This run uses the IHP SG13G2 PDK with a modified .lib file. The gates' delay, capacitance and power values were changed, so the results differ from those of the original IHP SG13G2. The other PDK files (.lef, .gds, wire RC) are unchanged.

<file path="src/rtl/trigger_pkg.sv">
// Shared widths, bus offsets and helpers for the trigger conditioner.
// Contents:
//   NUM_DIGIN / NUM_ADC / NUM_SW  - field widths of the trigger bus
//   DIGIN_LSB / ADC_LSB / SW_LSB  - field offsets within the bus
//   TRIG_W                        - total trigger bus width
//   TICK_STATE_DEFAULT            - default frame-update main_state value
//   sw_load_value()               - software pulse length, 0 mapped to 1
package trigger_pkg;

    localparam int unsigned NUM_DIGIN = 16;
    localparam int unsigned NUM_ADC   = 8;
    localparam int unsigned NUM_SW    = 8;

    localparam int unsigned DIGIN_LSB = 0;
    localparam int unsigned ADC_LSB   = 16;
    localparam int unsigned SW_LSB    = 24;

    localparam int unsigned TRIG_W    = 32;

    localparam logic [31:0] TICK_STATE_DEFAULT = 32'd98;

    // A programmed length of zero still produces a one-frame pulse.
    function automatic logic [7:0] sw_load_value(input logic [7:0] frames);
        return (frames == 8'd0) ? 8'd1 : frames;
    endfunction

endpackage

</file>
<file path="src/rtl/trig_debounce.sv">
// Single digital trigger input: 2-flop synchroniser followed by an
// optional frame-based debounce counter.
// Build option: TRIG_DEBOUNCE_EN - when defined, the debounce counter is
// built; otherwise the synchronised input is sampled directly on each tick.
// Ports:
//   clk_i              system clock
//   reset_i            synchronous active-high reset
//   din_i              raw asynchronous input bit
//   tick_i             frame-update strobe
//   debounce_frames_i  extra consecutive frames a change must persist
//   trig_o             conditioned (registered) trigger bit
module trig_debounce (
    input  logic       clk_i,
    input  logic       reset_i,
    input  logic       din_i,
    input  logic       tick_i,
    input  logic [3:0] debounce_frames_i,
    output logic       trig_o
);

    logic [1:0] sync_q;
    logic       din_s;
    logic       trig_q;
    logic       trig_d;

    always_ff @(posedge clk_i) begin
        if (reset_i) begin
            sync_q <= '0;
        end else begin
            sync_q <= {sync_q[0], din_i};
        end
    end

    assign din_s = sync_q[1];

`ifdef TRIG_DEBOUNCE_EN
    logic [3:0] cnt_q;
    logic [3:0] cnt_d;

    always_comb begin
        trig_d = trig_q;
        cnt_d  = cnt_q;
        if (tick_i) begin
            if (din_s == trig_q) begin
                cnt_d = '0;
            end else if (cnt_q >= debounce_frames_i) begin
                trig_d = din_s;
                cnt_d  = '0;
            end else begin
                cnt_d = cnt_q + 4'd1;
            end
        end
    end

    always_ff @(posedge clk_i) begin
        if (reset_i) begin
            trig_q <= 1'b0;
            cnt_q  <= '0;
        end else begin
            trig_q <= trig_d;
            cnt_q  <= cnt_d;
        end
    end
`else
    logic debounce_unused;
    assign debounce_unused = ^debounce_frames_i;

    always_comb begin
        trig_d = tick_i ? din_s : trig_q;
    end

    always_ff @(posedge clk_i) begin
        if (reset_i) begin
            trig_q <= 1'b0;
        end else begin
            trig_q <= trig_d;
        end
    end
`endif

    assign trig_o = trig_q;

endmodule

</file>
<file path="src/rtl/trigger_conditioner.sv">
// Builds the 32-bit trigger bus for the output/stimulation sequencers.
// All bus fields update once per frame on the tick cycle
// (channel == 0 && main_state == TICK_STATE) and are registered.
// Build option: TRIG_DEBOUNCE_EN (inside trig_debounce) enables the
// digital-input debounce counters.
// Ports:
//   dataclk          system clock
//   reset            synchronous active-high reset
//   main_state       global frame state counter
//   channel          global channel counter
//   digin            raw asynchronous digital inputs
//   adc_above        ADC threshold flags (dataclk domain)
//   sw_trig_word     software-trigger bit mask
//   sw_trig_strobe   one-cycle pulse latching sw_trig_word
//   debounce_frames  debounce length in extra frames
//   sw_trig_frames   software pulse length in frames (0 acts as 1)
//   triggers         [15:0] digin, [23:16] ADC, [31:24] software
//   frame_tick       one-cycle pulse when triggers has just updated
module trigger_conditioner
    import trigger_pkg::*;
#(
    parameter logic [31:0] TICK_STATE = TICK_STATE_DEFAULT
) (
    input  logic                 dataclk,
    input  logic                 reset,
    input  logic [31:0]          main_state,
    input  logic [5:0]           channel,
    input  logic [NUM_DIGIN-1:0] digin,
    input  logic [NUM_ADC-1:0]   adc_above,
    input  logic [NUM_SW-1:0]    sw_trig_word,
    input  logic                 sw_trig_strobe,
    input  logic [3:0]           debounce_frames,
    input  logic [7:0]           sw_trig_frames,
    output logic [TRIG_W-1:0]    triggers,
    output logic                 frame_tick
);

    logic tick;
    assign tick = (channel == 6'd0) && (main_state == TICK_STATE);

    // Digital inputs
    logic [NUM_DIGIN-1:0] dig_trig;

    for (genvar g = 0; g < NUM_DIGIN; g++) begin : g_dig
        trig_debounce u_deb (
            .clk_i             (dataclk),
            .reset_i           (reset),
            .din_i             (digin[g]),
            .tick_i            (tick),
            .debounce_frames_i (debounce_frames),
            .trig_o            (dig_trig[g])
        );
    end

    // ADC flags and frame tick
    logic [NUM_ADC-1:0] adc_q;
    logic [NUM_ADC-1:0] adc_d;
    logic               frame_tick_q;

    always_comb begin
        adc_d = tick ? adc_above : adc_q;
    end

    // Software triggers
    logic [NUM_SW-1:0] sw_pending_q;
    logic [NUM_SW-1:0] sw_pending_d;
    logic [7:0]        swcnt_q [NUM_SW];
    logic [7:0]        swcnt_d [NUM_SW];
    logic [NUM_SW-1:0] sw_trig_q;
    logic [NUM_SW-1:0] sw_trig_d;

    always_comb begin
        sw_pending_d = sw_pending_q;
        swcnt_d      = swcnt_q;
        sw_trig_d    = sw_trig_q;
        if (tick) begin
            for (int unsigned j = 0; j < NUM_SW; j++) begin
                if (sw_pending_q[j]) begin
                    swcnt_d[j] = sw_load_value(sw_trig_frames);
                end else if (swcnt_q[j] != 8'd0) begin
                    swcnt_d[j] = swcnt_q[j] - 8'd1;
                end
                sw_trig_d[j] = (swcnt_d[j] != 8'd0);
            end
            sw_pending_d = '0;
        end
        // Applied after the tick clear so a coincident strobe waits for the next tick.
        if (sw_trig_strobe) begin
            sw_pending_d = sw_pending_d | sw_trig_word;
        end
    end

    always_ff @(posedge dataclk) begin
        if (reset) begin
            adc_q        <= '0;
            frame_tick_q <= 1'b0;
            sw_pending_q <= '0;
            swcnt_q      <= '{default: '0};
            sw_trig_q    <= '0;
        end else begin
            adc_q        <= adc_d;
            frame_tick_q <= tick;
            sw_pending_q <= sw_pending_d;
            swcnt_q      <= swcnt_d;
            sw_trig_q    <= sw_trig_d;
        end
    end

    assign triggers[DIGIN_LSB +: NUM_DIGIN] = dig_trig;
    assign triggers[ADC_LSB   +: NUM_ADC]   = adc_q;
    assign triggers[SW_LSB    +: NUM_SW]    = sw_trig_q;
    assign frame_tick = frame_tick_q;

endmodule

</file>
<file path="config.mk">
export PLATFORM = ihp-sg13g2
export DESIGN_NAME = trigger_conditioner
export DESIGN_NICKNAME = d
export VERILOG_FILES = /design/src/rtl/trigger_pkg.sv /design/src/rtl/trig_debounce.sv /design/src/rtl/trigger_conditioner.sv
export SDC_FILE = /design/constraint.sdc
export NUM_CORES = 1
export LEC_CHECK = 0
export BUFFER_PORTS_ARGS = -buffer_cell sg13g2_buf_1
export CAP_MARGIN = 20
export CELL_PAD_IN_SITES_DETAIL_PLACEMENT = 1
export CELL_PAD_IN_SITES_GLOBAL_PLACEMENT = 2
export CORE_MARGIN = 18
export CORE_UTILIZATION = 41
export DETAILED_ROUTE_END_ITERATION = 6
export HOLD_SLACK_MARGIN = 0.05
export LIB_FILES = /design/modified/sg13g2_stdcell_typ_1p20V_25C.lib
export PLACE_DENSITY_LB_ADDON = 0.1
export REMOVE_ABC_BUFFERS = 1
export SLEW_MARGIN = 5
export SYNTH_ARGS = -nofsm -noshare
export SYNTH_HDL_FRONTEND = slang
export SYNTH_HIERARCHICAL = 1
export SYNTH_SLANG_ARGS = --single-unit
</file>
<file path="constraint.sdc">
create_clock -name dataclk -period 6.45 [get_ports dataclk]
set_clock_uncertainty 0.05 [all_clocks]
set_input_delay 0.3225 -clock dataclk [delete_from_list [all_inputs] [get_ports dataclk]]
set_output_delay 0.3225 -clock dataclk [all_outputs]
set_load 0.02 [all_outputs]
</file>
<file path="ihp-sg13g2_excerpts/config.mk">
# Some lines of ihp-sg13g2/config.mk
# A value set with ?= is a default, which the design's own settings replace.
export DONT_USE_CELLS += \
sg13g2_lgcp_1 \
sg13g2_sighold \
sg13g2_slgcp_1 \
sg13g2_dfrbp_2
export IO_PLACER_V ?= Metal2
export IO_PLACER_H ?= Metal3
export MIN_ROUTING_LAYER    ?= Metal2
export MAX_ROUTING_LAYER    ?= Metal5
</file>
<file path="ihp-sg13g2_excerpts/tech.lef">
# Some lines of ihp-sg13g2/lef/sg13g2_tech.lef
LAYER Metal1
  TYPE ROUTING ;
  DIRECTION HORIZONTAL ;
  PITCH 0.42 ;
  WIDTH 0.16 ;
END Metal1
LAYER Metal2
  TYPE ROUTING ;
  DIRECTION VERTICAL ;
  PITCH 0.48 ;
  WIDTH 0.20 ;
END Metal2
LAYER Metal3
  TYPE ROUTING ;
  DIRECTION HORIZONTAL ;
  PITCH 0.42 ;
  WIDTH 0.20 ;
END Metal3
LAYER Metal4
  TYPE ROUTING ;
  DIRECTION VERTICAL ;
  PITCH 0.48 ;
  WIDTH 0.20 ;
END Metal4
LAYER Metal5
  TYPE ROUTING ;
  DIRECTION HORIZONTAL ;
  PITCH 0.42 ;
  WIDTH 0.20 ;
END Metal5
# Some lines of ihp-sg13g2/lef/sg13g2_stdcell.lef
SITE CoreSite
  CLASS CORE ;
  SIZE 0.48 BY 3.78 ;
END CoreSite
</file>
<file path="ihp-sg13g2_excerpts/setRC.tcl">
# Some lines of ihp-sg13g2/setRC.tcl
# kohm/um and pF/um, for estimates until the routed wires are extracted.
set_layer_rc -layer Metal2 -resistance 2.53519E-03 -capacitance 1.69121E-04
set_layer_rc -layer Metal3 -resistance 1.54329E-03 -capacitance 1.82832E-04
set_layer_rc -layer Metal4 -resistance 6.31424E-04 -capacitance 1.66454E-04
set_layer_rc -layer Metal5 -resistance 6.84051E-04 -capacitance 8.57431E-05
set_wire_rc -signal -resistance 2.07259E-03 -capacitance 1.73072E-04
set_wire_rc -clock -resistance 2.48603E-03 -capacitance 1.44812E-04
</file>
<file path="ihp-sg13g2_excerpts/modified/cells.lib">
/* modified .lib: these are not the original PDK's values */
/* Excerpt of the modified library that the flow read. Cells: for some kinds of gate, the type with
   the most instances after synthesis of run 1. Some cells of the worst setup path after layout of
   run 1 are included. Some of that path's arcs have their delay table, with only the index points
   near the path's slews and loads. Where several tables fit an arc's edges, the slowest sets its
   delay; tables that set no delay on this path are left out. Further tables are examples, with
   their first few index points only. Other cells, attributes and tables are omitted. */
/* /design/modified/sg13g2_stdcell_typ_1p20V_25C.lib (modified) */
library (sg13g2_stdcell_typ_1p20V_25C) {
  delay_model : table_lookup;
  capacitive_load_unit (1,pf);
  leakage_power_unit : "1pW";
  time_unit : "1ns";
  voltage_unit : "1V";
  nom_voltage : 1.2;
  power_lut_template (POWER_7x7ds1) {
    variable_1 : input_transition_time;
    variable_2 : total_output_net_capacitance;
  }
  lu_table_template (TIMING_DELAY_7x7ds1) {
    variable_1 : input_net_transition;
    variable_2 : total_output_net_capacitance;
  }
  power_lut_template (passive_POWER_7x1ds1) {
    variable_1 : input_transition_time;
  }
  cell (sg13g2_a21oi_1) {
    area : 9.072;
    cell_leakage_power : 101.885;
    pin (Y) {
      direction : "output";
      function : "!((A1*A2)+B1)";
      internal_power () {
        related_pin : "B1";
        rise_power (POWER_7x7ds1) {
          index_1 ("0.0186, 0.0966, 0.174");
          index_2 ("0.001, 0.0234, 0.039");
          values ( \
            "0.00171973, 0.00206285, 0.0020312", \
            "0.00167415, 0.00187201, 0.00190884", \
            "0.00179224, 0.00181331, 0.00185893" \
          );
        }
      }
    }
    pin (A1) {
      direction : "input";
      capacitance : 0.00316462;
    }
    pin (A2) {
      direction : "input";
      capacitance : 0.00320196;
    }
    pin (B1) {
      direction : "input";
      capacitance : 0.0030222;
    }
  }
  cell (sg13g2_a221oi_1) {
    area : 14.5152;
    pin (Y) {
      direction : "output";
      function : "!((A1*A2)+(B1*B2)+C1)";
      timing () {
        related_pin : "C1";
        timing_sense : negative_unate;
        timing_type : combinational;
        when : "(!A1 * !A2 * B1 * !B2)";
        cell_rise (TIMING_DELAY_7x7ds1) {
          index_1 ("0.0186, 0.0966, 0.174");
          index_2 ("0.001, 0.0234, 0.039");
          values ( \
            "0.0918615, 0.344106, 0.515962", \
            "0.134742, 0.392872, 0.56548", \
            "0.165031, 0.441293, 0.613726" \
          );
        }
      }
    }
    pin (A1) {
      direction : "input";
      capacitance : 0.00311488;
    }
    pin (A2) {
      direction : "input";
      capacitance : 0.00315259;
    }
    pin (B1) {
      direction : "input";
      capacitance : 0.00307076;
    }
    pin (B2) {
      direction : "input";
      capacitance : 0.00317162;
    }
    pin (C1) {
      direction : "input";
      capacitance : 0.0029987;
    }
  }
  cell (sg13g2_and2_1) {
    area : 9.072;
    cell_leakage_power : 133.482;
    pin (X) {
      direction : "output";
      function : "(A*B)";
      timing () {
        related_pin : "B";
        timing_sense : positive_unate;
        timing_type : combinational;
        cell_rise (TIMING_DELAY_7x7ds1) {
          index_1 ("0.0966, 0.174");
          index_2 ("0.039, 0.0648");
          values ( \
            "0.404313, 0.539005", \
            "0.446299, 0.581238" \
          );
        }
      }
    }
    pin (A) {
      direction : "input";
      capacitance : 0.0022883;
    }
    pin (B) {
      direction : "input";
      capacitance : 0.00228251;
    }
  }
  cell (sg13g2_buf_1) {
    area : 7.2576;
    cell_leakage_power : 136.793;
    pin (X) {
      direction : "output";
      function : "A";
      timing () {
        related_pin : "A";
        timing_sense : positive_unate;
        timing_type : combinational;
        cell_fall (TIMING_DELAY_7x7ds1) {
          index_1 ("0.0186, 0.0966, 0.174, 0.3294, 0.6408");
          index_2 ("0.001, 0.0234, 0.039, 0.0648");
          values ( \
            "0.0526983, 0.107891, 0.142774, 0.200168", \
            "0.0854813, 0.142136, 0.177085, 0.234525", \
            "0.105421, 0.163464, 0.198522, 0.256115", \
            "0.132725, 0.194589, 0.229552, 0.287209", \
            "0.16867, 0.237272, 0.27227, 0.32979" \
          );
        }
      }
    }
    pin (A) {
      direction : "input";
      capacitance : 0.00221812;
    }
  }
  cell (sg13g2_dfrbpq_1) {
    area : 48.9888;
    cell_leakage_power : 444.149;
    pin (Q) {
      direction : "output";
      function : "IQ";
      timing () {
        related_pin : "CLK";
        timing_sense : non_unate;
        timing_type : rising_edge;
        cell_rise (TIMING_DELAY_7x7ds1) {
          index_1 ("0.0186, 0.0966");
          index_2 ("0.001, 0.0234, 0.039");
          values ( \
            "0.27042, 0.383292, 0.458229", \
            "0.335418, 0.449284, 0.524422" \
          );
        }
      }
    }
    pin (CLK) {
      direction : "input";
      capacitance : 0.00271429;
      internal_power () {
        rise_power (passive_POWER_7x1ds1) {
          index_1 ("0.0186, 0.0966");
          values ( \
            "0.0111573, 0.0107671" \
          );
        }
      }
    }
    pin (D) {
      direction : "input";
      capacitance : 0.00139123;
    }
    pin (RESET_B) {
      direction : "input";
      capacitance : 0.00498493;
    }
    ff (IQ,IQN) {
      clear : "RESET_B'";
      clocked_on : "CLK";
      next_state : "D";
    }
  }
  cell (sg13g2_inv_1) {
    area : 5.4432;
    cell_leakage_power : 68.6735;
    pin (Y) {
      direction : "output";
      function : "!(A)";
      timing () {
        related_pin : "A";
        timing_sense : negative_unate;
        timing_type : combinational;
        cell_rise (TIMING_DELAY_7x7ds1) {
          index_1 ("0.0186, 0.0966");
          index_2 ("0.001, 0.0234, 0.039");
          values ( \
            "0.0322866, 0.133288, 0.201175", \
            "0.0625384, 0.199985, 0.270577" \
          );
        }
      }
    }
    pin (A) {
      direction : "input";
      capacitance : 0.00309685;
    }
  }
  cell (sg13g2_mux2_1) {
    area : 18.144;
    cell_leakage_power : 477.898;
    pin (X) {
      direction : "output";
      function : "(!S*A0)+(S*A1)";
      timing () {
        related_pin : "A0";
        timing_sense : positive_unate;
        timing_type : combinational;
        cell_rise (TIMING_DELAY_7x7ds1) {
          index_1 ("0.0186, 0.0966, 0.174");
          index_2 ("0.001, 0.0234");
          values ( \
            "0.132974, 0.251837", \
            "0.192748, 0.312171", \
            "0.233424, 0.35435" \
          );
        }
      }
    }
    pin (A0) {
      direction : "input";
      capacitance : 0.00291958;
    }
    pin (A1) {
      direction : "input";
      capacitance : 0.00302884;
    }
    pin (S) {
      direction : "input";
      capacitance : 0.00530283;
    }
  }
  cell (sg13g2_nand2_1) {
    area : 7.2576;
    cell_leakage_power : 77.9958;
    pin (Y) {
      direction : "output";
      function : "!(A*B)";
      internal_power () {
        related_pin : "B";
        rise_power (POWER_7x7ds1) {
          index_1 ("0.0186, 0.0966, 0.174");
          index_2 ("0.001, 0.0234");
          values ( \
            "0.00220587, 0.00237271", \
            "0.00203336, 0.00221878", \
            "0.00216492, 0.00214904" \
          );
        }
      }
    }
    pin (A) {
      direction : "input";
      capacitance : 0.00346312;
    }
    pin (B) {
      direction : "input";
      capacitance : 0.00357374;
    }
  }
  cell (sg13g2_nand4_1) {
    area : 10.8864;
    pin (Y) {
      direction : "output";
      function : "!(A*B*C*D)";
      timing () {
        related_pin : "A";
        timing_sense : negative_unate;
        timing_type : combinational;
        cell_fall (TIMING_DELAY_7x7ds1) {
          index_1 ("0.174, 0.3294");
          index_2 ("0.001, 0.0234, 0.039");
          values ( \
            "0.163742, 0.487419, 0.686638", \
            "0.206185, 0.584147, 0.793276" \
          );
        }
      }
    }
    pin (A) {
      direction : "input";
      capacitance : 0.00344524;
    }
    pin (B) {
      direction : "input";
      capacitance : 0.00361241;
    }
    pin (C) {
      direction : "input";
      capacitance : 0.00363488;
    }
    pin (D) {
      direction : "input";
      capacitance : 0.00359921;
    }
  }
  cell (sg13g2_nor2_1) {
    area : 7.2576;
    cell_leakage_power : 98.679;
    pin (Y) {
      direction : "output";
      function : "!(A+B)";
    }
    pin (A) {
      direction : "input";
      capacitance : 0.00273661;
    }
    pin (B) {
      direction : "input";
      capacitance : 0.00262715;
    }
  }
  cell (sg13g2_nor3_1) {
    area : 9.072;
    pin (Y) {
      direction : "output";
      function : "!(A+B+C)";
      timing () {
        related_pin : "C";
        timing_sense : negative_unate;
        timing_type : combinational;
        cell_fall (TIMING_DELAY_7x7ds1) {
          index_1 ("0.0966, 0.174, 0.3294");
          index_2 ("0.001, 0.0234, 0.039");
          values ( \
            "0.0559596, 0.140943, 0.183699", \
            "0.0705762, 0.181469, 0.231685", \
            "0.088734, 0.241782, 0.306655" \
          );
        }
      }
    }
    pin (A) {
      direction : "input";
      capacitance : 0.00270988;
    }
    pin (B) {
      direction : "input";
      capacitance : 0.00272003;
    }
    pin (C) {
      direction : "input";
      capacitance : 0.00260888;
    }
  }
  cell (sg13g2_nor4_2) {
    area : 21.7728;
    pin (Y) {
      direction : "output";
      function : "!(A+B+C+D)";
      timing () {
        related_pin : "A";
        timing_sense : negative_unate;
        timing_type : combinational;
        cell_rise (TIMING_DELAY_7x7ds1) {
          index_1 ("0.0186, 0.0966, 0.174");
          index_2 ("0.001, 0.0468");
          values ( \
            "0.131221, 0.455615", \
            "0.161259, 0.486302", \
            "0.180911, 0.509352" \
          );
        }
      }
    }
    pin (A) {
      direction : "input";
      capacitance : 0.00518299;
    }
    pin (B) {
      direction : "input";
      capacitance : 0.00514544;
    }
    pin (C) {
      direction : "input";
      capacitance : 0.00510485;
    }
    pin (D) {
      direction : "input";
      capacitance : 0.00498057;
    }
  }
  cell (sg13g2_o21ai_1) {
    area : 9.072;
    cell_leakage_power : 110.177;
    pin (Y) {
      direction : "output";
      function : "!((A1+A2)*B1)";
      timing () {
        related_pin : "A1";
        timing_sense : negative_unate;
        timing_type : combinational;
        cell_rise (TIMING_DELAY_7x7ds1) {
          index_1 ("0.0186, 0.0966, 0.174");
          index_2 ("0.001, 0.0234, 0.039");
          values ( \
            "0.0942465, 0.315314, 0.466687", \
            "0.134441, 0.361005, 0.512778", \
            "0.160576, 0.400109, 0.552437" \
          );
        }
      }
    }
    pin (A1) {
      direction : "input";
      capacitance : 0.00310183;
    }
    pin (A2) {
      direction : "input";
      capacitance : 0.00307335;
    }
    pin (B1) {
      direction : "input";
      capacitance : 0.00295286;
    }
  }
  cell (sg13g2_or2_1) {
    area : 9.072;
    cell_leakage_power : 141.321;
    pin (X) {
      direction : "output";
      function : "(A+B)";
      timing () {
        related_pin : "A";
        timing_sense : positive_unate;
        timing_type : combinational;
        cell_rise (TIMING_DELAY_7x7ds1) {
          index_1 ("0.0186, 0.0966, 0.174");
          index_2 ("0.001, 0.0234");
          values ( \
            "0.0620034, 0.134575", \
            "0.102883, 0.176031", \
            "0.129247, 0.20335" \
          );
        }
      }
    }
    pin (A) {
      direction : "input";
      capacitance : 0.0029625;
    }
    pin (B) {
      direction : "input";
      capacitance : 0.00275654;
    }
  }
  cell (sg13g2_tiehi) {
    area : 7.2576;
    cell_leakage_power : 52.8402;
    pin (L_HI) {
      direction : "output";
      function : "1";
    }
  }
  cell (sg13g2_xnor2_1) {
    area : 14.5152;
    cell_leakage_power : 278.517;
    pin (Y) {
      direction : "output";
      function : "!(A^B)";
      timing () {
        related_pin : "A";
        timing_sense : non_unate;
        timing_type : combinational;
        cell_rise (TIMING_DELAY_7x7ds1) {
          index_1 ("0.0186, 0.0966");
          index_2 ("0.001, 0.0234");
          values ( \
            "0.0707149, 0.24234", \
            "0.106519, 0.284158" \
          );
        }
      }
    }
    pin (A) {
      direction : "input";
      capacitance : 0.00668993;
    }
    pin (B) {
      direction : "input";
      capacitance : 0.00605509;
    }
  }
}
</file>
Results with the modified .lib:
* Use of the excerpt's cells after synthesis of run 1
** Instances and area
- dfrbpq_1 :: count 137, total area 6711.5 um^2
- nand2_1 :: count 124, total area 899.9 um^2
- a21oi_1 :: count 97, total area 880.0 um^2
- nor2_1 :: count 54, total area 391.9 um^2
- o21ai_1 :: count 49, total area 444.5 um^2
- buf_1 :: count 41, total area 297.6 um^2
- nor3_1 :: count 36, total area 326.6 um^2
- a221oi_1 :: count 32, total area 464.5 um^2
- or2_1 :: count 28, total area 254.0 um^2
- and2_1 :: count 24, total area 217.7 um^2
- inv_1 :: count 24, total area 130.6 um^2
- nor4_2 :: count 19, total area 413.7 um^2
- tiehi :: count 17, total area 123.4 um^2
- xnor2_1 :: count 11, total area 159.7 um^2
- nand4_1 :: count 7, total area 76.2 um^2
- mux2_1 :: count 4, total area 72.6 um^2
- other types (18) :: count 249, total area 2697.1 um^2
- total :: count 953, total area 14561.5 um^2

* Cell delays on the worst setup path of the routed design of run 1
Loads are pin plus wire capacitance. Wire resistance can move a delay away from a plain table lookup.
** Start of the path
- Kind :: input to register
- Input arrival :: 0.3225 ns
** Arc by arc
- buf_1 :: timing arc A to X, transitions fall to fall, input wire delay 0.0000 ns, slew at the input 0.0001 ns, output load 0.0059 pF, cell delay 0.0568 ns, output arrival 0.3794 ns
- nor4_2 :: timing arc A to Y, transitions fall to rise, input wire delay 0.0000 ns, slew at the input 0.0270 ns, output load 0.0100 pF, cell delay 0.1978 ns, output arrival 0.5772 ns
- and2_1 :: timing arc B to X, transitions rise to rise, input wire delay 0.0001 ns, slew at the input 0.1667 ns, output load 0.0407 pF, cell delay 0.4510 ns, output arrival 1.0283 ns
- nand4_1 :: timing arc A to Y, transitions rise to fall, input wire delay 0.0002 ns, slew at the input 0.3232 ns, output load 0.0176 pF, cell delay 0.4828 ns, output arrival 1.5114 ns
- buf_1 :: timing arc A to X, transitions fall to fall, input wire delay 0.0003 ns, slew at the input 0.4218 ns, output load 0.0366 pF, cell delay 0.2361 ns, output arrival 1.7478 ns
- buf_1 :: timing arc A to X, transitions fall to fall, input wire delay 0.0016 ns, slew at the input 0.1222 ns, output load 0.0350 pF, cell delay 0.1744 ns, output arrival 1.9237 ns
- buf_1 :: timing arc A to X, transitions fall to fall, input wire delay 0.0011 ns, slew at the input 0.1144 ns, output load 0.0328 pF, cell delay 0.1678 ns, output arrival 2.0927 ns
- buf_1 :: timing arc A to X, transitions fall to fall, input wire delay 0.0004 ns, slew at the input 0.1074 ns, output load 0.0324 pF, cell delay 0.1648 ns, output arrival 2.2579 ns
- buf_1 :: timing arc A to X, transitions fall to fall, input wire delay 0.0006 ns, slew at the input 0.1064 ns, output load 0.0356 pF, cell delay 0.1717 ns, output arrival 2.4303 ns
- a221oi_1 :: timing arc C1 to Y, transitions fall to rise, input wire delay 0.0009 ns, slew at the input 0.1160 ns, output load 0.0046 pF, cell delay 0.1851 ns, output arrival 2.6163 ns
- nor3_1 :: timing arc C to Y, transitions rise to fall, input wire delay 0.0000 ns, slew at the input 0.2512 ns, output load 0.0021 pF, cell delay 0.0862 ns, output arrival 2.7025 ns
** At the end point
- Arrival :: 2.7025 ns
- Required time :: 6.5346 ns
- Setup slack :: 3.8321 ns

Results with the modified .lib:
==> results_dict.tcl, run 1 <==
set metrics [dict create \
    p_leak_nw 987 \
    seq_area_frac_synth 0.461 \
    gp_congestion 0.530 \
    reg2reg_to "swcnt_q[62]$_SDFFE_PP0P_" \
    synthXorXnorAreaFrac 0.0159 \
    numCtsBuffers 49 \
    cap_violations 0 \
    drtIter0Drc 405 \
    synth_top_cell_by_area "dfrbpq_1" \
    worstPathRequired_ns 6.53 \
    synth_compound_area_frac 0.149 \
    worst_slew_pin_slew_ns 0.565 \
    dp_hpwl_mm 24.6 \
    critPathArrivalTime_ns 2.70 \
    synth_comb_area_leader "simple AND/OR/NAND/NOR gates" \
    seq_area_um2 6710 \
    grt_overflow 0 \
    grt_max_degree 17 \
    synthesis.area_um2 14600 \
    ios 118 \
    cts_max_level 5 \
    power_frac_clock 0.457 \
    detail_route.wl_per_cell_um 27.0 \
    r2r_start "swcnt_q[56]$_SDFFE_PP0P_" \
    dpl_cell_area_um2 16000 \
    dr.pass1.iters 4 \
    metal4_length_um 513 \
    wl_metal2_mm 18.3 \
    synthSimpleGateAreaFrac 0.296 \
    cp_slowest_cell "nand4_1" \
    muxShareOfSynthArea 0.00498 \
    die_y_um 224 \
    fillers 2458 \
    r2r_slack_ns 4.22 \
    tapCellCount 0 \
    ant_nets 0 \
    setup_tns_ns 0 \
    grt_pass1_vias 7692 \
    clk_path_buf_depth 3 \
    comb_power_share 0.036 \
    drive_gt1_frac 0.0575 \
    design.core.area_um2 34900 \
    drcViolationCount 0 \
    r2r_cells 5 \
    min_path_type "primary input to flop" \
    crit_path_start "main_state[4]" \
    intPower_mw 1.95 \
    setup_viol 0 \
    syn_inst 953 \
    cts_tree "built" \
    synth_area_leaders "dfrbpq_1 46%, nand2_1 6.2%, a21oi_1 6.0%" \
    nets 1312 \
    rsz0062_at_grt "no" \
    slowest_delay_ns 0.48 \
    track_usage 0.0882 \
    die-area_um2 50400 \
    cp-endpoint "swcnt_q[32]$_SDFFE_PP0P_" \
    finalCritPeriodShare 0.406 \
    rows 49 \
    violations "fanout limit" \
    antenna_cells 0 \
    dp.cells 1175 \
    critPathMaxFanout 8 \
    final-hold-violation-count 0 \
    wl_mm 33.3 \
    cp_cell_sequence "buf_1 -> nor4_2 -> and2_1 -> nand4_1 -> buf_1 -> buf_1 -> buf_1 -> buf_1 -> buf_1 -> a221oi_1 -> nor3_1" \
    cts_setup_buffers 0 \
    period_minus_slack_ns 2.62 \
    layout_setup_ws_ns 3.83 \
    antenna_found_initial 0 \
    die_x_um 224 \
    grt_pass1_wl_mm 52.6 \
    timing.slew.headroom 0.775 \
    yosysTopAreaCellShare 0.461 \
    start_util 0.418 \
    crit_top_cell "buf_1" \
    clkTransAtPathRegs_ns 0.02 \
    yosysMostFrequentCell "dfrbpq_1" \
    area_delta_synth_final_pct 20.4 \
    worstSetupEndpointType "flop" \
    drv_fanout 1 \
    stdcell_count 1234 \
    clk_latency_ns 0.36 \
    vias_per_cell 5.85 \
    fin_area_um2 17500 \
    avgSynthCellArea_um2 15.3 \
    place.port_buffers 113 \
    worstSetupPathType "primary input to flop" \
    clkSinkCount 137 \
    status "finished with violations" \
    ys_types 34 \
    clock-root-buffer "buf_8" \
    max_freq_ghz 0.382 \
    ir_worst_vdd_v 0.00278 \
    power_density_nw_per_um2 133 \
    metal3_length_mm 14.5 \
    start_kind "primary input" \
    switchingPower_uw 380 \
    pre_cts_slack_ns 3.46 \
    dr_total_vias 7214 \
    drv_slew 0 \
    multi_input_area_um2 6780 \
    swShare 0.163 \
    ys.flop_type "dfrbpq_1" \
    yosys_register_bits 137 \
    synth_top_cells_by_count "137 x dfrbpq_1, 124 x nand2_1, 97 x a21oi_1" \
    synth_warnings 19 \
    seqPwrFrac 0.506 \
]
==> critical path: cells and delay by family <==
kind                   cells  cell delay [ns]
and+or+nand+nor            4             1.22
AOI/OAI and AO/OA          1             0.19
buffers and inverters      6             0.97
==> power by group through the flow <==
stage	registers, mW	clock network (mW)	logic (mW)
after detailed placement	1.19	0	0.0826
after CTS	1.18	1.08	0.0833
after floorplan	1.19	0	0.0342
after global routing	1.18	1.13	0.0963
final	1.18	1.07	0.0842
after global placement	1.19	0	0.0817
==> worst min path at each step <==
stage	start	end	depth (start not counted)
2_1_floorplan	g_dig[0].u_deb/sync_q[0]$_SDFF_PP0_	g_dig[0].u_deb/sync_q[1]$_SDFF_PP0_	1
3_3_place_gp	g_dig[4].u_deb/sync_q[0]$_SDFF_PP0_	g_dig[4].u_deb/sync_q[1]$_SDFF_PP0_	1
3_5_place_dp	g_dig[11].u_deb/sync_q[0]$_SDFF_PP0_	g_dig[11].u_deb/sync_q[1]$_SDFF_PP0_	1
4_1_cts	digin[10]	g_dig[10].u_deb/sync_q[0]$_SDFF_PP0_	2
5_1_grt	digin[10]	g_dig[10].u_deb/sync_q[0]$_SDFF_PP0_	2
6_report	digin[10]	g_dig[10].u_deb/sync_q[0]$_SDFF_PP0_	2
==> through the flow <==
step | power [mW] | utilization | hold slack, ns
2_1_floorplan | 1.23 | - | 0.344
3_3_place_gp | 1.27 | 0.458 | 0.352
3_5_place_dp | 1.27 | 0.458 | 0.357
4_1_cts | 2.35 | 0.503 | 0.0555
5_1_grt | 2.40 | 0.503 | 0.0514
6_report | 2.33 | 0.503 | 0.0936
==> final cells by class <==
cell class,instances,area share
inverters,25,0.00786
clock inverters,9,0.00279
repair buffers,186,0.0775
tie cells,137,0.0567
clock buffers,49,0.0858
flip-flops and latches,137,0.383
multi-input cells,691,0.387
==> cell usage in the layout (no fill, tap or decap) <==
cell type / synthesis / layout
inv_1: 24 / 33
or4_1: 18 / 18
nand3b_1: 1 / 1
mux2_1: 4 / 4
dfrbpq_1: 137 / 137
and2_1: 24 / 24
a21oi_2: 1 / 1
nand3_1: 30 / 30
buf_1: 41 / 185
nor4_1: 30 / 30
or2_1: 28 / 28
nor3_1: 36 / 36
nor2b_1: 53 / 53
xnor2_1: 11 / 11
dlygate4sd3_1: 0 / 1
a22oi_1: 23 / 23
xor2_1: 5 / 5
buf_16: 1 / 16
inv_2: 1 / 1
tiehi: 17 / 137
nor4_2: 19 / 19
nand2_1: 124 / 124
a21o_1: 9 / 9
nor2_1: 54 / 54
o21ai_1: 49 / 49
or3_1: 7 / 7
a221oi_1: 32 / 32
a21oi_1: 97 / 97
nand4_1: 7 / 7
or3_2: 1 / 1
and4_1: 3 / 3
nand2b_1: 25 / 25
buf_8: 2 / 33
==> what timing repair did <==
item                                   CTS  global route
hold buffers                             0             1
endpoints found under the hold margin    0             1
gates resized for setup                  0             0
==> sequential cells by signal, indices dropped and copies added (netlist names) <==
register / flops
g_dig.u_deb/sync_q: 32
swcnt_q: 64
frame_tick: 1
g_dig.u_deb/trig_o: 16
sw_pending_q: 8
sw_trig_q: 8
adc_q: 8
==> layer usage <==
layer / share of wire / global-route usage
Metal2: 0.55 / 0.226
Metal4: 0.015 / 0.00113
Metal5: 0 / 0
Metal3: 0.44 / 0.136
==> logic make-up (layout without fill, tap and decap cells) <==
group / count (synthesis) / count (layout)
XOR/XNOR: 16 / 16
multiplexers: 4 / 4
AO/OA/AOI/OAI: 211 / 211
AND/OR/NAND/NOR: 460 / 460
buffers and inverters: 108 / 269
flip-flops: 137 / 137
other: 17 / 137
(Power assumes the default switching activity.)
==> inputs of run 2 (changes only) <==
--- a/config.mk
+++ b/config.mk
@@ -10,7 +10,7 @@
 export CELL_PAD_IN_SITES_DETAIL_PLACEMENT = 1
 export CELL_PAD_IN_SITES_GLOBAL_PLACEMENT = 2
 export CORE_MARGIN = 18
-export CORE_UTILIZATION = 41
+export CORE_UTILIZATION = 38
 export DETAILED_ROUTE_END_ITERATION = 6
 export HOLD_SLACK_MARGIN = 0.05
 export LIB_FILES = /design/modified/sg13g2_stdcell_typ_1p20V_25C.lib
==> constraint.sdc (replaced) <==
create_clock -name dataclk -period 2.75 [get_ports dataclk]
set_clock_uncertainty 0.05 [all_clocks]
set_input_delay 0.1375 -clock dataclk [delete_from_list [all_inputs] [get_ports dataclk]]
set_output_delay 0.1375 -clock dataclk [all_outputs]
set_load 0.02 [all_outputs]
Results with the modified .lib:
==> run 2 against run 1 <==
Against the previous run: the run still ends with fanout limit unresolved; largest power group unchanged; final cell count increased by 3.9%; highest routed layer unchanged; total power up 140%; largest cell class unchanged; via count rose by 1.1%; critical path type is now flop to flop.
==> results_dict.tcl, run 2 (synthesis results as in run 1) <==
set metrics [dict create \
    status "finished with violations" \
    violations "fanout limit" \
    clock-root-buffer "buf_8" \
    metal3_length_mm 14.2 \
    timing.slew.headroom 0.806 \
    clk_latency_ns 0.36 \
    worstPathRequired_ns 2.81 \
    largest_reg_flops 64 \
    power_density_nw_per_um2 301 \
    cp_slowest_cell "nor4_2" \
    grt_overflow 0 \
    finalCritPeriodShare 0.783 \
    clkTransAtPathRegs_ns 0.03 \
    antenna_found_initial 0 \
    crit_family "simple AND/OR/NAND/NOR gates" \
    min_path_type "primary input to flop" \
    tapCellCount 0 \
    die_x_um 232 \
    period_minus_slack_ns 2.15 \
    place.port_buffers 113 \
    drv_slew 0 \
    crit_top_cell "a221oi_1" \
    wl_metal2_mm 18.3 \
    worstSetupEndpointType "flop" \
    start_util 0.387 \
    final-hold-violation-count 0 \
    hold_depth 3 \
    ios 118 \
    r2r_start "swcnt_q[48]$_SDFFE_PP0P_" \
    final_cell_mix "195 x buf_1, 137 x dfrbpq_1, 137 x tiehi, 124 x nand2_1, 97 x a21oi_1" \
    vias_per_cell 5.69 \
    track_usage 0.0825 \
    p_leak_nw 1120 \
    cts_tree "built" \
    dr.pass1.iters 4 \
    numCtsBuffers 49 \
    crit_path_start "swcnt_q[48]$_SDFFE_PP0P_" \
    drtIter0Drc 359 \
    die_y_um 232 \
    critPathArrivalTime_ns 2.22 \
    drive_gt1_frac 0.0601 \
    gp_congestion 0.514 \
    detail_route.wl_per_cell_um 25.6 \
    top_layer "Metal4" \
    clkSinkCount 137 \
    cp_cell_sequence "nor4_2 -> a221oi_1 -> or4_1 -> a221oi_1 -> a21oi_1" \
    setup_tns_ns 0 \
    wl_mm 32.9 \
    utilization 0.484 \
    dr_total_vias 7290 \
    r2r_cells 5 \
    die-area_um2 53700 \
    grt_max_degree 17 \
    fillers 2663 \
    clk_path_buf_depth 3 \
    cap_violations 0 \
    drv_fanout 1 \
    critPathMaxFanout 7 \
    area_delta_synth_final_pct 25.2 \
    cts_max_level 5 \
    rsz0062_at_grt "no" \
    metal4_length_um 378 \
    slowest_delay_ns 0.44 \
    ant_nets 0 \
    top_register "swcnt_q" \
    grt_pass1_wl_mm 52.8 \
    drcViolationCount 0 \
    rows 51 \
    ir_worst_vdd_v 0.00640 \
    worstSetupPathType "flop to flop" \
    path_buf_inv 0 \
    antenna_cells 0 \
    worst_slew_pin_slew_ns 0.487 \
    final_common_cell "buf_1" \
    grt_pass1_vias 7903 \
    setup_viol 0 \
    cp.depth 5 \
    nets 1360 \
    hold_start "sw_trig_strobe" \
    start_kind "flop" \
    design.core.area_um2 37700 \
    dp_hpwl_mm 24.2 \
    max_freq_ghz 0.464 \
]
## run 2: routing by layer
metal	up-vias	global-route usage
Metal3	45	0.127
Metal1	3946	-
Metal2	3299	0.212
Metal5	-	0
Metal4	0	0.000485
## run 2: worst register-to-register path, stage by stage, from the launching register on
cell and delay (ns):
dfrbpq_1 0.42, nor4_2 0.44, a221oi_1 0.33, or4_1 0.28
a221oi_1 0.21, a21oi_1 0.17
## run 2: metrics by stage
step | hold slack [ns] | instance area (um2) | cells | power, mW | worst slack [ns]
6_report | 0.258 | 18200 | 1282 | 5.48 | 0.597
3_5_place_dp | 0.278 | 16100 | 1191 | 2.98 | 0.305
3_3_place_gp | 0.275 | 16100 | 1191 | 2.98 | 0.330
2_1_floorplan | 0.170 | 14600 | 990 | 2.88 | -4.22
4_1_cts | 0.246 | 18200 | 1282 | 5.53 | 0.540
5_1_grt | 0.242 | 18200 | 1282 | 5.66 | 0.392
## run 2: area by class of cell
| cell class | count | area (um2) | share of cell area |
|---|---|---|---|
| Timing Repair Buffer | 234 | 2050 | 0.112 |
| Inverter | 25 | 138 | 0.00757 |
| Sequential cell | 137 | 6710 | 0.368 |
| Multi-Input combinational cell | 691 | 6780 | 0.372 |
| Tie cell | 137 | 994 | 0.0546 |
| Clock inverter | 9 | 49.0 | 0.00269 |
| Clock buffer | 49 | 1500 | 0.0825 |
## run 2: repair_timing
action | 4_1_cts | 5_1_grt
resized for setup | 0 | 0
hold buffers | 33 | 0
setup buffers | 0 | 0
hold endpoints to repair | 35 | 0
## run 2: power by group
part | internal (mW) | switching, mW
Sequential | 2.76 | 0.00968
Clock | 1.75 | 0.740
Combinational | 0.0895 | 0.134
## run 2: path summary, 6_finish.rpt
kind,endpoint,slack (ns)
max,sw_trig_q[1]$_SDFFE_PP0P_,0.60
min,sw_pending_q[3]$_SDFF_PP0_,0.26
max reg2reg,sw_trig_q[1]$_SDFFE_PP0P_,0.60
min reg2reg,g_dig[2].u_deb/sync_q[1]$_SDFF_PP0_,0.37
==> inputs of run 3 (changes only) <==
--- a/config.mk
+++ b/config.mk
@@ -5,12 +5,13 @@
 export SDC_FILE = /design/constraint.sdc
 export NUM_CORES = 1
 export LEC_CHECK = 0
+export ABC_AREA = 1
 export BUFFER_PORTS_ARGS = -buffer_cell sg13g2_buf_1
 export CAP_MARGIN = 20
 export CELL_PAD_IN_SITES_DETAIL_PLACEMENT = 1
 export CELL_PAD_IN_SITES_GLOBAL_PLACEMENT = 2
 export CORE_MARGIN = 18
-export CORE_UTILIZATION = 38
+export CORE_UTILIZATION = 33
 export DETAILED_ROUTE_END_ITERATION = 6
 export HOLD_SLACK_MARGIN = 0.05
 export LIB_FILES = /design/modified/sg13g2_stdcell_typ_1p20V_25C.lib
==> constraint.sdc (replaced) <==
create_clock -name dataclk -period 1.7 [get_ports dataclk]
set_clock_uncertainty 0.05 [all_clocks]
set_input_delay 0.085 -clock dataclk [delete_from_list [all_inputs] [get_ports dataclk]]
set_output_delay 0.085 -clock dataclk [all_outputs]
set_load 0.02 [all_outputs]
Results with the modified .lib:
==> run 3 against run 2 <==
Against the previous run: the run ends with fanout limit, setup timing unresolved; setup slack worse by 0.81 ns; sequential share of layout area down 5.7 points; fmax grew 13%; final cell count rose by 31%; combinational power up 88%; largest power group unchanged.
==> results_dict.tcl, run 3 <==
set metrics [dict create \
    grt_overflow 0 \
    drv_slew 0 \
    worst_slew_pin_slew_ns 0.339 \
    die-area_um2 60700 \
    hold_depth 3 \
    power_frac_clock 0.452 \
    min_path_type "primary input to flop" \
    intPower_mw 7.48 \
    max_freq_ghz 0.523 \
    dp_hpwl_mm 27.0 \
    rsz0062_at_grt "yes" \
    r2r_slack_ns -0.21 \
    cp_cell_sequence "nor3_2 -> nand3_1 -> buf_2 -> nor3_2 -> nor2_2 -> nor2_2 -> buf_1 -> nor2_2 -> nor2_2 -> inv_2 -> nor2_2 -> nand2_2 -> nor2_2 -> nor2b_1" \
    top_register "swcnt_q" \
    drv_fanout 1 \
    drive_gt1_frac 0.267 \
    worstSetupEndpointType "flop" \
    dr.pass1.iters 4 \
    die_x_um 246 \
    clkTransAtPathRegs_ns 0.03 \
    drtIter0Drc 250 \
    numCtsBuffers 49 \
    nets 1761 \
    power_density_nw_per_um2 413 \
    status "finished with violations" \
    switchingPower_mw 1.46 \
    holdPathEnd "swcnt_q[44]$_SDFFE_PP0P_" \
    ir_worst_vdd_v 0.0133 \
    p_leak_nw 1280 \
    start_kind "flop" \
    stdcell_count 1683 \
    yosysMostFrequentCell "nor2_1" \
    ys.flop_type "dfrbpq_1" \
    critPathMaxFanout 4 \
    clkSinkCount 137 \
    cap_violations 0 \
    power.total_mw 8.94 \
    worstSetupPathType "flop to flop" \
    largest_reg_flops 64 \
    reg2reg_to "sw_trig_q[2]$_SDFFE_PP0P_" \
    ios 118 \
    clock-root-buffer "buf_8" \
    grt_max_degree 17 \
    finalCritPeriodShare 1.13 \
    timing.slew.headroom 0.865 \
    grt_pass1_vias 8795 \
    clk_path_buf_depth 3 \
    pre_cts_slack_ns -0.284 \
    cts_max_level 5 \
    utilization 0.496 \
    rows 55 \
    setup_tns_ns -1.68 \
    yosys_register_bits 137 \
    synth_warnings 19 \
    final_common_cell "buf_1" \
    r2r_start "swcnt_q[40]$_SDFFE_PP0P_" \
    clk_latency_ns 0.38 \
    ant_nets 0 \
    tapCellCount 0 \
    r2r_cells 14 \
    area_delta_synth_final_pct 48.2 \
    setup_viol 20 \
    worstPathRequired_ns 1.82 \
    comb_power_share 0.047 \
    synth_area_leaders "dfrbpq_1 46%, nor2_1 14%, inv_1 6.6%" \
    antenna_found_initial 0 \
    swShare 0.164 \
    seqPwrFrac 0.501 \
    crit_top_cell "nor2_2" \
    detail_route.wl_per_cell_um 21.3 \
    final_cell_mix "312 x buf_1, 209 x nor2_1, 176 x inv_1, 137 x tiehi, 126 x dfrbpq_1" \
    slowest_delay_ns 0.32 \
    track_usage 0.0783 \
    antenna_cells 0 \
    wl_mm 35.9 \
    period_minus_slack_ns 1.91 \
    drcViolationCount 0 \
    layout_setup_ws_ns -0.213 \
    synth_top_cell_by_area "dfrbpq_1" \
    synth_top_cells_by_count "282 x nor2_1, 178 x inv_1, 137 x dfrbpq_1" \
    start_util 0.335 \
    vias_per_cell 4.73 \
    synthesis.area_um2 14600 \
    gp_congestion 0.480 \
    yosysTopAreaCellShare 0.460 \
    avgSynthCellArea_um2 13.2 \
    ys_types 21 \
    dp.cells 1558 \
    dr_total_vias 7961 \
    fillers 3185 \
    design.core.area_um2 43600 \
    final-hold-violation-count 0 \
    syn_inst 1104 \
    cts_tree "built" \
    seq_area_frac_synth 0.460 \
    violations "fanout limit, setup timing" \
    cp_slowest_cell "dfrbpq_2" \
    grt_pass1_wl_mm 56.5 \
    hold_start "reset" \
    die_y_um 246 \
    critPathArrivalTime_ns 2.03 \
    place.port_buffers 113 \
]
run 3: layout make-up:
type / count / area, um2 / area share
clock buffer: 49 / 1500 / 0.0696
sequential: 137 / 6730 / 0.311
timing repair buffer: 439 / 3860 / 0.179
tie: 137 / 994 / 0.0460
clock inverter: 9 / 49.0 / 0.00227
multi-input combinational: 716 / 7360 / 0.340
inverter: 196 / 1120 / 0.0518
run 3: cells by family after synthesis:
logic type / Yosys count / share of synthesized area
other: 17 / 0.00845
buffers and inverters: 234 / 0.0954
flip-flops: 137 / 0.460
AND/OR/NAND/NOR: 584 / 0.345
XOR/XNOR: 21 / 0.0209
AO/OA/AOI/OAI: 111 / 0.0700
run 3: critical path: cells and delay by family, from the launching register on:
family	cells	cell delay (ns)
AND/OR/NAND/NOR	11	1.05
buffers and inverters	3	0.30
flip-flops	1	0.32
run 3: metrics by stage:
step	cell area, um2	hold WS, ns
2_1_floorplan	15200	0.117
3_3_place_gp	18200	0.223
3_5_place_dp	18200	0.227
4_1_cts	20800	0.186
5_1_grt	21600	0.185
6_report	21600	0.200
run 3: per-layer routing:
layer | track usage | routed length (um) | vias to the layer above
Metal4 | 0.000143 | 238 | 0
Metal3 | 0.120 | 14900 | 35
Metal5 | 0 | 0 | -
Metal1 | - | - | 4510
Metal2 | 0.202 | 20800 | 3416
run 3: worst max-delay path by stage:
stage                                   from                         to  slack [ns]
global placement    swcnt_q[16]$_SDFFE_PP0P_  sw_trig_q[5]$_SDFFE_PP0P_       -0.32
global route        swcnt_q[58]$_SDFFE_PP0P_  sw_trig_q[0]$_SDFFE_PP0P_       -0.38
finish              swcnt_q[40]$_SDFFE_PP0P_  sw_trig_q[2]$_SDFFE_PP0P_       -0.21
floorplan                      main_state[2]    swcnt_q[0]$_SDFFE_PP0P_       -4.86
detailed placement  swcnt_q[16]$_SDFFE_PP0P_  sw_trig_q[5]$_SDFFE_PP0P_       -0.28
CTS                 swcnt_q[57]$_SDFFE_PP0P_  sw_trig_q[0]$_SDFFE_PP0P_       -0.24
run 3: power groups by stage:
stage / clock network, mW / registers [mW] / logic, mW
3_3_place_gp: 0 / 4.51 / 0.334
6_report: 4.04 / 4.48 / 0.421
4_1_cts: 4.10 / 4.48 / 0.402
5_1_grt: 4.28 / 4.48 / 0.476
2_1_floorplan: 0 / 4.51 / 0.142
3_5_place_dp: 0 / 4.51 / 0.339
run 3: what timing repair did:
item	CTS	global route
pin swaps	41	82
gates resized for setup	67	193
endpoints found under the hold margin	32	0
setup buffers	27	51
setup endpoints to repair	24	61
hold buffers	32	0
